--- config.mk ---
export PLATFORM = asap7
export DESIGN_NAME = dmem_access_ctrl
export DESIGN_NICKNAME = d
export VERILOG_FILES = /design/src/rtl/dmem_access_ctrl_pkg.sv /design/src/rtl/dmem_align.sv /design/src/rtl/dmem_access_ctrl.sv
export SDC_FILE = /design/constraint.sdc
export NUM_CORES = 1
export LEC_CHECK = 0
export BUFFER_PORTS_ARGS = -buffer_cell BUFx2_ASAP7_75t_R
export CAP_MARGIN = 20
export CORE_ASPECT_RATIO = 1.4
export CORE_UTILIZATION = 56
export CORNER = TC
export DETAILED_ROUTE_END_ITERATION = 6
export GPL_TIMING_DRIVEN = 0
export HOLD_SLACK_MARGIN = 5.0
export PLACE_DENSITY = 0.84
export SKIP_LAST_GASP = 1
export SYNTH_ARGS = -nofsm -noshare
export SYNTH_HDL_FRONTEND = slang
export SYNTH_SLANG_ARGS = --single-unit
--- constraint.sdc ---
# times in ps, capacitances in fF
create_clock -name clk -period 710 [get_ports clk]
set_input_delay 142 -clock clk [delete_from_list [all_inputs] [get_ports clk]]
set_output_delay 142 -clock clk [all_outputs]
set_load 1 [all_outputs]
--- src/rtl/dmem_access_ctrl_pkg.sv ---
// Shared types for the MEM-stage data-memory access controller.
// Holds FSM states, rv32i load/store funct3 codes and the request bundle.
package dmem_access_ctrl_pkg;

  typedef enum logic [1:0] {
    IDLE,
    BUSY,
    DONE
  } dmem_ctrl_state_t;

  typedef enum logic [2:0] {
    F3_LB  = 3'b000,
    F3_LH  = 3'b001,
    F3_LW  = 3'b010,
    F3_LBU = 3'b100,
    F3_LHU = 3'b101
  } load_funct3_t;

  typedef enum logic [2:0] {
    F3_SB = 3'b000,
    F3_SH = 3'b001,
    F3_SW = 3'b010
  } store_funct3_t;

  // Access size lives in funct3[1:0] for both loads and stores.
  localparam logic [1:0] SZ_B = 2'b00;
  localparam logic [1:0] SZ_H = 2'b01;
  localparam logic [1:0] SZ_W = 2'b10;

  typedef struct packed {
    logic        rd;
    logic        wr;
    logic [31:0] addr;
    logic [31:0] wdata;
    logic [3:0]  mbe;
  } dmem_req_t;

  function automatic logic [31:0] word_addr(
    input logic [31:0] a
  );
    return {a[31:2], 2'b00};
  endfunction

endpackage

--- src/rtl/dmem_align.sv ---
// Byte-lane alignment: funct3/addr/store_data -> mbe, shifted wdata, misaligned.
// Purely combinational; misaligned here is ungated (caller qualifies it).
module dmem_align
  import dmem_access_ctrl_pkg::*;
(
  input  logic [2:0]  funct3,
  input  logic [31:0] addr,
  input  logic [31:0] store_data,
  output logic [3:0]  mbe,
  output logic [31:0] wdata,
  output logic        misaligned
);

  logic [1:0] a;
  assign a = addr[1:0];

  // Sign/zero choice and upper address bits do not affect lanes.
  logic unused_bits;
  assign unused_bits = ^{funct3[2], addr[31:2]};

  always_comb begin
    mbe        = 4'b0000;
    misaligned = 1'b0;
    unique case (funct3[1:0])
      SZ_B: begin
        mbe = 4'b0001 << a;
      end
      SZ_H: begin
        mbe        = 4'b0011 << a;
        misaligned = a[0];
      end
      SZ_W: begin
        mbe        = 4'b1111;
        misaligned = |a;
      end
      default: begin
        misaligned = 1'b1;
      end
    endcase
  end

  assign wdata = store_data << {a, 3'b000};

endmodule

--- src/rtl/dmem_access_ctrl.sv ---
// MEM-stage load/store sequencer: one held cache request per access,
// pipeline stall until dmem_resp, raw read word + mask capture, timeout flag.
module dmem_access_ctrl #(
  parameter int unsigned TIMEOUT_CYCLES = 1024
) (
  input  logic        clk,
  input  logic        rst,
  input  logic        valid_in,
  input  logic        load,
  input  logic        store,
  input  logic [2:0]  funct3,
  input  logic [31:0] addr,
  input  logic [31:0] store_data,
  input  logic        advance,
  output logic        dmem_read,
  output logic        dmem_write,
  output logic [31:0] dmem_address,
  output logic [31:0] dmem_wdata,
  output logic [3:0]  dmem_mbe,
  input  logic [31:0] dmem_rdata,
  input  logic        dmem_resp,
  output logic        mem_stall,
  output logic [31:0] rdata_out,
  output logic [3:0]  mbe_out,
  output logic        misaligned,
  output logic        timeout_err
);

  import dmem_access_ctrl_pkg::*;

  localparam int unsigned CW = $clog2(TIMEOUT_CYCLES + 2);
  localparam bit T_EN = (TIMEOUT_CYCLES != 0);
  localparam logic [CW-1:0] T_LAST =
    CW'((TIMEOUT_CYCLES == 0) ? 0 : TIMEOUT_CYCLES - 1);

  dmem_ctrl_state_t state;
  dmem_req_t        req;
  logic [CW-1:0]    tcnt;

  logic [3:0]  al_mbe;
  logic [31:0] al_wdata;
  logic        al_mis;
  logic        mem_op;
  logic        acc;

  dmem_align u_align (
    .funct3     (funct3),
    .addr       (addr),
    .store_data (store_data),
    .mbe        (al_mbe),
    .wdata      (al_wdata),
    .misaligned (al_mis)
  );

  assign mem_op     = valid_in & (load | store);
  assign misaligned = mem_op & al_mis;
  assign acc        = mem_op & ~al_mis;

  assign mem_stall = (state == BUSY) |
                     ((state == IDLE) & acc);

  assign dmem_read    = req.rd;
  assign dmem_write   = req.wr;
  assign dmem_address = req.addr;
  assign dmem_wdata   = req.wdata;
  assign dmem_mbe     = req.mbe;

  always_ff @(posedge clk) begin
    if (rst) begin
      state       <= IDLE;
      req         <= '0;
      rdata_out   <= '0;
      mbe_out     <= '0;
      tcnt        <= '0;
      timeout_err <= 1'b0;
    end else begin
      unique case (state)
        IDLE: begin
          tcnt <= '0;
          if (acc) begin
            state     <= BUSY;
            // Store wins when both type bits are set.
            req.rd    <= ~store;
            req.wr    <= store;
            req.addr  <= word_addr(addr);
            req.wdata <= al_wdata;
            req.mbe   <= al_mbe;
          end else if (misaligned) begin
            mbe_out <= '0;
          end
        end
        BUSY: begin
          if (dmem_resp) begin
            state  <= DONE;
            req.rd <= 1'b0;
            req.wr <= 1'b0;
            tcnt   <= '0;
            if (req.rd) begin
              rdata_out <= dmem_rdata;
            end
            mbe_out <= req.mbe;
          end else begin
            if (tcnt != '1) begin
              tcnt <= tcnt + 1'b1;
            end
            if (T_EN && (tcnt == T_LAST)) begin
              timeout_err <= 1'b1;
            end
          end
        end
        DONE: begin
          if (advance) begin
            state <= IDLE;
          end
        end
        default: begin
          state <= IDLE;
        end
      endcase
    end
  end

endmodule

==> results by group, run 1 <==
Synthesis
  – Synthesized cell area: 83.2 µm²
  – Share of flip-flops with an asynchronous set or reset: 0
  – Yosys warns: 1
  – Mapped Cells: 677
  – Avg Synthesized Cell Area: around 0.12 µm²
  – Part of the Yosys area used for sequential elements: 0.413
  – Netlist cell types: 33
  – Flops & latches, synth: 118
  – Top_reg_cell synth: DFFHQNx1

Placement
  – PortBufs: between 200 and 250
  – Gp weighted congestion: approximately 0.57
  – Dpl ws: 211 ps
  – Hpwl dp: about 1700 µm

Clock network
  – Clk root buf: BUFx4
  – CTS Sinks: approximately 120
  – # hold bufs at CTS: 0
  – Worst skew pair latency: 82 ps
  – Htree depth: 4
  – Post CTS Setup Buffer Count: 0
  – Num CTS Buffers: 17
  – CTS tree: built
  – Resized Gates After CTS: 0
  – Clk buf depth: 2
  – CTS clk-pin slew, worst paths: 15 ps

Worst setup path
  – Crit path cell chain: BUFx2 -> OR3x1 -> AO211x2 -> BUFx3 -> BUFx6f -> NAND2x1 -> BUFx2
  – Worst path most repeated cell: BUFx2
  – Crit-path max cell delay: 45 ps
  – Worst-path maximum fanout: 10
  – Critical Path RT: 568 ps
  – Slowest cell on crit path: OR3x1
  – Critical setup path kind: in2out
  – CP Capture Type: output port
  – WP data arrival: 361 ps
  – Startpoint Class: input port

Finish
  – ANT cells: 0
  – Area of the multi-input gates: 38.7 µm²
  – Fillers: 753
  – Fin nets: about 1000
  – Register area: 34.4 µm²
  – Commonest non-fill, non-tap cell in the layout: BUFx2
  – Layout area overhead: 30.2%
  – Post-layout util: 0.738
  – Share of cells above drive strength 1: 0.490
  – Most frequent cells in the layout: BUFx2 (249), INVx1 (137), DFFHQNx1 (118), OA211x2 (92), NAND2x1 (72)

Flow run
  – Max Cap Viol: 0

Power
  – Worst IR Drop VDD: just over 3000 µV
  – Leak: approximately 100 nW
  – Power Density: about 4900 nW/µm²

Die
  – Area of the die: a little over 200 µm²
  – Core region area: around 150 µm²
  – Starting Density: 0.567
  – Die W: about 12 µm
  – Die Y: roughly 16 µm
  – Core Rows: 53
  – # IOs: between 200 and 250

Drt
  – DR vias: roughly 6700
  – DRT iter0 DRCs: 153
  – Drt pass-1 iters: 4
  – Final WL: between 2000 and 2500 µm
  – Vias per cell: about 6.6
  – Wirelength per Cell: 2.03 µm
  – DRC Markers: 0
  – Antenna-violating nets left: 0

STA
  – Max Clock Skew: a little under 5 ps
  – Hold Vio Cnt, Final: 0
  – Worst setup margin: between 200 and 250 ps
  – Fin crit share: 0.708
  – Worst-Margin Slew: between 100 and 150 ps
  – Final setup viols: 0
  – Slew Viols, Final: 0
  – Rel. slew slack: 0.659
  – Setup TNS: 0 ps
  – Fmax: roughly 2000 MHz
  – Min Tclk post-route: 503 ps
  – RSZ-0062 raised after global routing: no

Run status
  – Status: finished clean

Global routing
  – First-pass GRT wire length: between 3000 and 4000 µm
  – GR Overflow Total: 0
  – Largest net degree at the start of global routing: 17
  – Vias in the first global route: between 6000 and 7000
  – Gr usage total: 0.125

Worst hold path
  – HP Class: reg2reg
==> final timing paths <==
kind                                          startpoint                          to  slack (ps)  cells past startpoint
worst min-delay path            dmem_mbe[2]$_SDFFE_PP0P_     mbe_out[2]$_SDFFE_PP0P_          63                      2
worst max-delay path                           funct3[0]                   mem_stall         207                      7
worst min register to register  dmem_mbe[2]$_SDFFE_PP0P_     mbe_out[2]$_SDFFE_PP0P_          63                      2
worst max register to register     state[0]$_SDFFE_PP0P_  dmem_wdata[3]$_SDFFE_PP0P_         437                      7
==> sequential cells by signal, indices dropped and copies added, names as in the netlist <==
register and count:
dmem_write 1, dmem_mbe 4, dmem_address 30, mbe_out 4
state 2, rdata_out 32, timeout_err 1, tcnt 11
dmem_read 1, dmem_wdata 32
==> critical path, delay by kind of cell <==
| kind | cells | cell delay, ps |
|---|---|---|
| compound gates | 1 | 44 |
| simple gates | 2 | 61 |
| buf+inv | 4 | 108 |
==> per-layer routing <==
metal	track usage	vias up	routed length, µm
M1	-	2692	-
M2	0.238	3431	660
M3	0.276	465	1070
M4	0.0411	130	206
M5	0.0514	4	146
M6	0	0	0
M7	0	-	0
==> stage by stage <==
step           area, µm²  hold slack, ps  power, W  instances
6_report             108            62.6  0.000526       1026
5_1_grt              108            66.1  0.000536       1026
4_1_cts              108            62.7  0.000526       1026
3_5_place_dp         102            63.1  0.000286        994
3_3_place_gp         102            62.3  0.000285        994
2_1_floorplan       83.3            59.3  0.000260        678
==> power by group <==
group	switching, W	total, W	internal (W)	leakage [nW]
clock network	0.0000973	0.000245	0.000148	8.55
registers	0.00000303	0.000211	0.000208	26.1
logic	0.0000345	0.0000687	0.0000341	69.9
total	0.000135	0.000526	0.000390	105
==> Yosys cell counts, types with 3 or more instances <==
cell	instances	area, µm²
BUFx3	8	0.700
BUFx6f	3	0.437
AND2x2	22	1.92
AND3x1	6	0.525
NAND2x1	72	6.30
INVx1	137	5.99
OR2x2	32	2.80
OA21x2	6	0.612
BUFx2	39	2.84
AOI21x1	39	4.55
AO21x1	13	1.14
DFFHQNx1	118	34.4
OA211x2	92	10.7
OR4x1	11	1.12
AO221x1	8	1.17
OR5x1	4	0.467
NOR2x1	6	0.525
OR3x1	33	2.89
OAI21x1	9	1.05
AOI211x1	6	1.05
==> area by class of cell <==
| cell class | instances | area share |
|---|---|---|
| Tap cell | 106 | 0.0285 |
| Clock inverter | 11 | 0.0186 |
| Timing Repair Buffer | 210 | 0.141 |
| Tie cell | 2 | 0.000808 |
| Clock buffer | 21 | 0.0429 |
| Multi-Input combinational cell | 370 | 0.357 |
| Sequential cell | 118 | 0.318 |
| Inverter | 137 | 0.0553 |
| Buffer | 51 | 0.0378 |
==> logic make-up (layout without fill, tap and decap cells) <==
family                 Yosys count  count (layout)  synth area share
AOI/OAI and AO/OA              179             179             0.258
DFF                            118             118             0.413
buffers and inverters          188             430             0.121
and+or+nand+nor                191             191             0.207
other                            1               2          0.000526
No activity file was read; power rests on OpenSTA's default activity.
==> inputs of run 2 (changes only) <==
--- a/config.mk
+++ b/config.mk
@@ -8,12 +8,12 @@
 export BUFFER_PORTS_ARGS = -buffer_cell BUFx2_ASAP7_75t_R
 export CAP_MARGIN = 20
 export CORE_ASPECT_RATIO = 1.4
-export CORE_UTILIZATION = 56
+export CORE_UTILIZATION = 52
 export CORNER = TC
 export DETAILED_ROUTE_END_ITERATION = 6
 export GPL_TIMING_DRIVEN = 0
 export HOLD_SLACK_MARGIN = 5.0
-export PLACE_DENSITY = 0.84
+export PLACE_DENSITY = 0.79
 export SKIP_LAST_GASP = 1
 export SYNTH_ARGS = -nofsm -noshare
 export SYNTH_HDL_FRONTEND = slang
==> constraint.sdc (replaced) <==
# times in ps, capacitances in fF
create_clock -name clk -period 510 [get_ports clk]
set_input_delay 102 -clock clk [delete_from_list [all_inputs] [get_ports clk]]
set_output_delay 102 -clock clk [all_outputs]
set_load 1 [all_outputs]
==> run 2 against run 1 <==
  * Critical endpoint unchanged
  * Combinational power is 39% higher
  * Clock-buffer cell count stayed put
  * Clock power is 39% higher
  * Via count is 0.60% higher
  * Routed wire length is 2.1% lower
==> results by group, run 2 (same netlist as run 1, synthesis figures left out) <==
Die
  – Starting Density: 0.527
  – Die Y: ~17 µm
  – # IOs: about 220
  – Die W: between 10 and 15 µm
  – Core Rows: 55
  – Core region area: about 160 µm²
  – Area of the die: about 220 µm²

Worst setup path
  – Worst-path maximum fanout: 10
  – Startpoint Class: flop
  – Critical setup path kind: reg2out
  – WP data arrival: about 340 ps
  – FF-to-FF setup slack: between 200 and 250 ps
  – Critical R2R Launch: state[0]$_SDFFE_PP0P_
  – CP Capture Type: output port
  – CP endpoint: mem_stall
  – Critical Path RT: 408 ps
  – Reg2reg end: dmem_wdata[13]$_SDFFE_PP0P_
  – Reg2reg path depth: 7
  – Crit path launch: state[0]$_SDFFE_PP0P_

STA
  – Max Clock Skew: about 5.8 ps
  – Min Tclk post-route: 441 ps
  – Worst-Margin Slew: between 100 and 150 ps
  – Hold Vio Cnt, Final: 0
  – Final setup viols: 0
  – Fmax: around 2300 MHz
  – Worst setup margin: 69.5 ps
  – Rel. slew slack: 0.655
  – RSZ-0062 raised after global routing: no
  – Setup TNS: 0 ps
  – Slew Viols, Final: 0
  – Fin crit share: 0.864
  – Worst hold margin: approximately 50 ps

Placement
  – Hpwl dp: 1610 µm
  – DP Area: between 100 and 150 µm²
  – Gp weighted congestion: between 0.5 and 0.6
  – PortBufs: 210
  – Dpl ws: about 90 ps

Finish
  – Most frequent cells in the layout: BUFx2 (249), INVx1 (137), DFFHQNx1 (118), OA211x2 (92), NAND2x1 (72)
  – Fin nets: slightly above 1000
  – Share of cells above drive strength 1: 0.490
  – Post-route cell area: between 100 and 150 µm²
  – Layout area overhead: 29.2%
  – Commonest non-fill, non-tap cell in the layout: BUFx2
  – Post-layout util: 0.681
  – ANT cells: 0
  – Fillers: roughly 900

Clock network
  – CTS Sinks: ~120
  – CTS clk-pin slew, worst paths: 15 ps
  – Clk buf depth: 2
  – CTS tree: built
  – Htree depth: 4
  – Clk root buf: BUFx4
  – Post CTS Setup Buffer Count: 0
  – Num CTS Buffers: 17
  – Worst skew pair latency: slightly above 80 ps
  – Resized Gates After CTS: 0
  – # hold bufs at CTS: 0

Power
  – Worst IR Drop VDD: roughly 3900 µV
  – Leak: 105 nW
  – Power Density: between 6000 and 7000 nW/µm²

Drt
  – Drt pass-1 iters: 4
  – Wire length on M2: roughly 690 µm
  – M4 Wirelength: ~210 µm
  – Final WL: 2040 µm
  – Antenna-violating nets left: 0
  – Vias per cell: between 6 and 7
  – Wire length on M3: between 1000 and 1500 µm
  – DR vias: about 6800
  – DRC Markers: 0
  – Wirelength per Cell: 1.98 µm
  – DRT iter0 DRCs: 150

Global routing
  – First-pass GRT wire length: between 3000 and 4000 µm
  – Gr usage total: 0.113
  – GR Overflow Total: 0
  – Largest net degree at the start of global routing: 17
  – Vias in the first global route: between 6000 and 7000

Worst hold path
  – HP Class: in2reg

Run status
  – Status: finished clean

Flow run
  – Max Cap Viol: 0
[run 2: cell count changes in the layout (fill, tap and decap cells not counted)]
cell / before / now
CKINVDCx6p67: 1 / 0
BUFx10: 18 / 16
INVx5: 2 / 4
CKINVDCx5p33: 3 / 0
BUFx24: 2 / 3
BUFx4f: 1 / 2
INVx3: 2 / 3
[run 2: critical path, stage by stage (launching register included)]
cell and delay [ps]:
DFFHQNx1 48, BUFx2 33, NAND2x1 24, AO211x2 44, BUFx3 39, BUFx6f 29, NAND2x1 11, BUFx2 21
[run 2: worst min path at each step]
| stage | start | endpoint | slack (ps) | cells after the start |
|---|---|---|---|---|
| global route | dmem_rdata[10] | rdata_out[10]$_SDFFE_PP0P_ | 46 | 2 |
| floorplan | dmem_mbe[0]$_SDFFE_PP0P_ | dmem_mbe[0]$_SDFFE_PP0P_ | 59 | 1 |
| global placement | dmem_mbe[0]$_SDFFE_PP0P_ | dmem_mbe[0]$_SDFFE_PP0P_ | 61 | 1 |
| finish | dmem_rdata[8] | rdata_out[8]$_SDFFE_PP0P_ | 50 | 2 |
| CTS | advance | state[1]$_SDFFE_PP0P_ | 48 | 3 |
| detailed placement | tcnt[7]$_SDFFE_PP0P_ | tcnt[7]$_SDFFE_PP0P_ | 62 | 1 |
[run 2: per-layer routing]
metal,global-route usage,vias up,share of wire
M6,0,0,0
M4,0.0476,139,0.10
M5,0.0434,0,0.063
M7,0,-,0
M2,0.227,3473,0.34
M1,-,2691,-
M3,0.233,459,0.49
[run 2: cell type report]
cell class / count / area (µm²) / area share
inverter: 137 / 5.99 / 0.0557
tie: 2 / 0.0875 / 0.000813
tap: 110 / 3.21 / 0.0298
clock inverter: 10 / 0.977 / 0.00908
multi-input combinational: 370 / 38.7 / 0.360
sequential: 118 / 34.4 / 0.320
timing repair buffer: 210 / 15.3 / 0.142
buffer: 51 / 4.10 / 0.0381
clock buffer: 21 / 4.80 / 0.0446
[run 2: report_power, final]
part | switching (W) | internal, W | total [W]
clock | 0.000130 | 0.000210 | 0.000340
sequential | 0.00000420 | 0.000290 | 0.000294
combinational | 0.0000477 | 0.0000474 | 0.0000952
[run 2: through the flow]
stage                     instances  total power [W]
after floorplan                 678         0.000362
after global placement          998         0.000398
after detailed placement        998         0.000398
after CTS                      1029         0.000731
after global routing           1029         0.000744
final                          1029         0.000729
==> inputs of run 3 (changes only) <==
==> constraint.sdc (replaced) <==
# times in ps, capacitances in fF
create_clock -name clk -period 425 [get_ports clk]
set_input_delay 85 -clock clk [delete_from_list [all_inputs] [get_ports clk]]
set_output_delay 85 -clock clk [all_outputs]
set_load 1 [all_outputs]
==> run 3 against run 2 <==
  * Critical path depth unchanged
  * Sequential power up 20%
  * Register-to-register slack worse by 82 ps
==> results by group, run 3 (same netlist as run 1, synthesis figures left out) <==
Power
  – Part of the power in combinational logic: 0.131
  – Sw Ratio: 0.248
  – Net switching power: approximately 0.00022 W
  – Sequential share of power: 0.404
  – Power Density: slightly above 8000 nW/µm²
  – Internal power: 0.000658 W
  – Worst IR Drop VDD: around 5200 µV
  – Leak: approximately 110 nW
  – Total power draw: roughly 0.00088 W
  – Clock power frac: 0.465

Worst setup path
  – Crit path max-delay family: buffers and inverters
  – Critical setup path kind: reg2out
  – FF-to-FF setup slack: about 150 ps
  – Worst-path maximum fanout: 10
  – Critical R2R Launch: tcnt[0]$_SDFFE_PP0P_
  – Reg2reg path depth: 6
  – Reg2reg end: tcnt[4]$_SDFFE_PP0P_
  – CP Capture Type: output port
  – Crit-path max cell delay: 48 ps
  – Critical Path RT: ~340 ps
  – WP data arrival: around 320 ps
  – Slowest cell on crit path: DFFHQNx1
  – Startpoint Class: flop
  – Crit path cell chain: BUFx2 -> NAND2x1 -> AO211x2 -> BUFx4f -> BUFx6f -> NAND2x1 -> BUFx2
  – WP buf/inv: 4
  – WP depth: 7

Finish
  – Share of cells above drive strength 1: 0.491
  – Most frequent cells in the layout: BUFx2 (249), INVx1 (137), DFFHQNx1 (118), OA211x2 (92), NAND2x1 (72)
  – Layout area overhead: 29.6%
  – Final Non-Filler Cells: between 1000 and 1500
  – Fin nets: 1016
  – Fillers: a little over 900
  – Commonest non-fill, non-tap cell in the layout: BUFx2
  – ANT cells: 0

Worst hold path
  – HP Class: in2reg
  – Worst Hold Launch: dmem_rdata[8]
  – Hold Crit Depth: 2
  – WHS Endpoint: rdata_out[8]$_SDFFE_PP0P_

Drt
  – Drt pass-1 iters: 4
  – Vias per cell: approximately 6.5
  – DRC Markers: 0
  – DRT iter0 DRCs: about 160
  – Wire length on M3: 1010 µm
  – Wirelength per Cell: 1.97 µm
  – M4 Wirelength: 210 µm
  – Final WL: 2030 µm
  – Wire length on M2: between 600 and 700 µm
  – DR vias: between 6000 and 7000
  – Antenna-violating nets left: 0

Clock network
  – Clk buf depth: 2
  – Worst skew pair latency: between 80 and 90 ps
  – CTS clk-pin slew, worst paths: roughly 15 ps
  – CTS tree: built
  – Num CTS Buffers: 17
  – CTS Sinks: approximately 120
  – Clk root buf: BUFx4
  – # hold bufs at CTS: 0
  – Htree depth: 4

Placement
  – Gp weighted congestion: around 0.57
  – Cells after DPL: approximately 1000
  – PortBufs: 210
  – Dpl ws: roughly 40 ps
  – Hpwl dp: around 1600 µm

STA
  – Fin crit share: 0.950
  – Max Clock Skew: roughly 4.7 ps
  – Hold Vio Cnt, Final: 0
  – Slew Viols, Final: 0
  – RSZ-0062 raised after global routing: no
  – Fmax: about 2500 MHz
  – Rel. slew slack: 0.657
  – Final setup viols: 0
  – Setup TNS: 0 ps
  – Min Tclk post-route: roughly 400 ps
  – Worst setup margin: 21.4 ps
  – Worst-Margin Slew: 110 ps

Global routing
  – Gr usage total: 0.113
  – M2 usage: 0.227
  – Largest net degree at the start of global routing: 17
  – GRT busiest layer: M3
  – M3 Use GR: 0.233
  – GR Overflow Total: 0
  – Vias in the first global route: about 6300
  – M4 GRT Util: 0.0476
  – First-pass GRT wire length: 3100 µm

Die
  – Core Rows: between 50 and 60
  – Area of the die: around 220 µm²
  – Core region area: 158 µm²
  – Die W: 12.7 µm
  – Die Y: between 15 and 20 µm
  – Starting Density: 0.527
  – # IOs: 215

Run status
  – Status: finished clean

Flow run
  – Max Cap Viol: 0
==> run 3: cell types whose count changed in the layout (fill, tap and decap cells not counted) <==
| cell | change |
|---|---|
| BUFx4f | +1 |
| BUFx3 | +2 |
==> run 3: power groups by stage <==
stage | Sequential (W) | Combinational [W] | Clock (W)
after floorplan | 0.000363 | 0.0000714 | 0
after global placement | 0.000363 | 0.000114 | 0
after detailed placement | 0.000364 | 0.000114 | 0
after CTS | 0.000354 | 0.000115 | 0.000409
after global routing | 0.000353 | 0.000121 | 0.000419
final | 0.000353 | 0.000115 | 0.000407
==> run 3: worst max-delay path by stage <==
stage                          startpoint        end
floorplan                       funct3[0]  mem_stall
global placement                funct3[0]  mem_stall
detailed placement              funct3[0]  mem_stall
CTS                 state[0]$_SDFFE_PP0P_  mem_stall
global route        state[0]$_SDFFE_PP0P_  mem_stall
finish              state[0]$_SDFFE_PP0P_  mem_stall
==> run 3: final cells by class <==
class | instances | area, µm² | share of cell area
Clock buffer | 21 | 4.80 | 0.0445
Clock inverter | 10 | 0.977 | 0.00906
Inverter | 137 | 5.99 | 0.0556
Tap cell | 110 | 3.21 | 0.0297
Sequential cell | 118 | 34.4 | 0.319
Multi-Input combinational cell | 370 | 38.7 | 0.359
Timing Repair Buffer | 213 | 15.6 | 0.144
Tie cell | 2 | 0.0875 | 0.000811
Buffer | 51 | 4.13 | 0.0383
==> run 3: timing repair <==
action | 4_1_cts | 5_1_grt
pin swaps | 0 | 0
hold endpoints to repair | 0 | 0
resized for setup | 1 | 0
setup buffers | 0 | 3
cloned | 0 | 0
endpoints found under the setup margin | 1 | 1
==> run 3: metal layers <==
layer	vias up	share of wire
M1	2697	-
M3	452	0.50
M6	0	0
M5	0	0.062
M7	-	0
M4	134	0.10
M2	3377	0.34
==> run 3: through the flow <==
| stage | hold slack, ps | util | cell area, µm² |
|---|---|---|---|
| after floorplan | 59.3 | - | 83.3 |
| after global placement | 61.2 | 0.644 | 102 |
| after detailed placement | 62.3 | 0.644 | 102 |
| after CTS | 31.3 | 0.681 | 108 |
| after global routing | 29.1 | 0.683 | 108 |
| final | 33.9 | 0.683 | 108 |
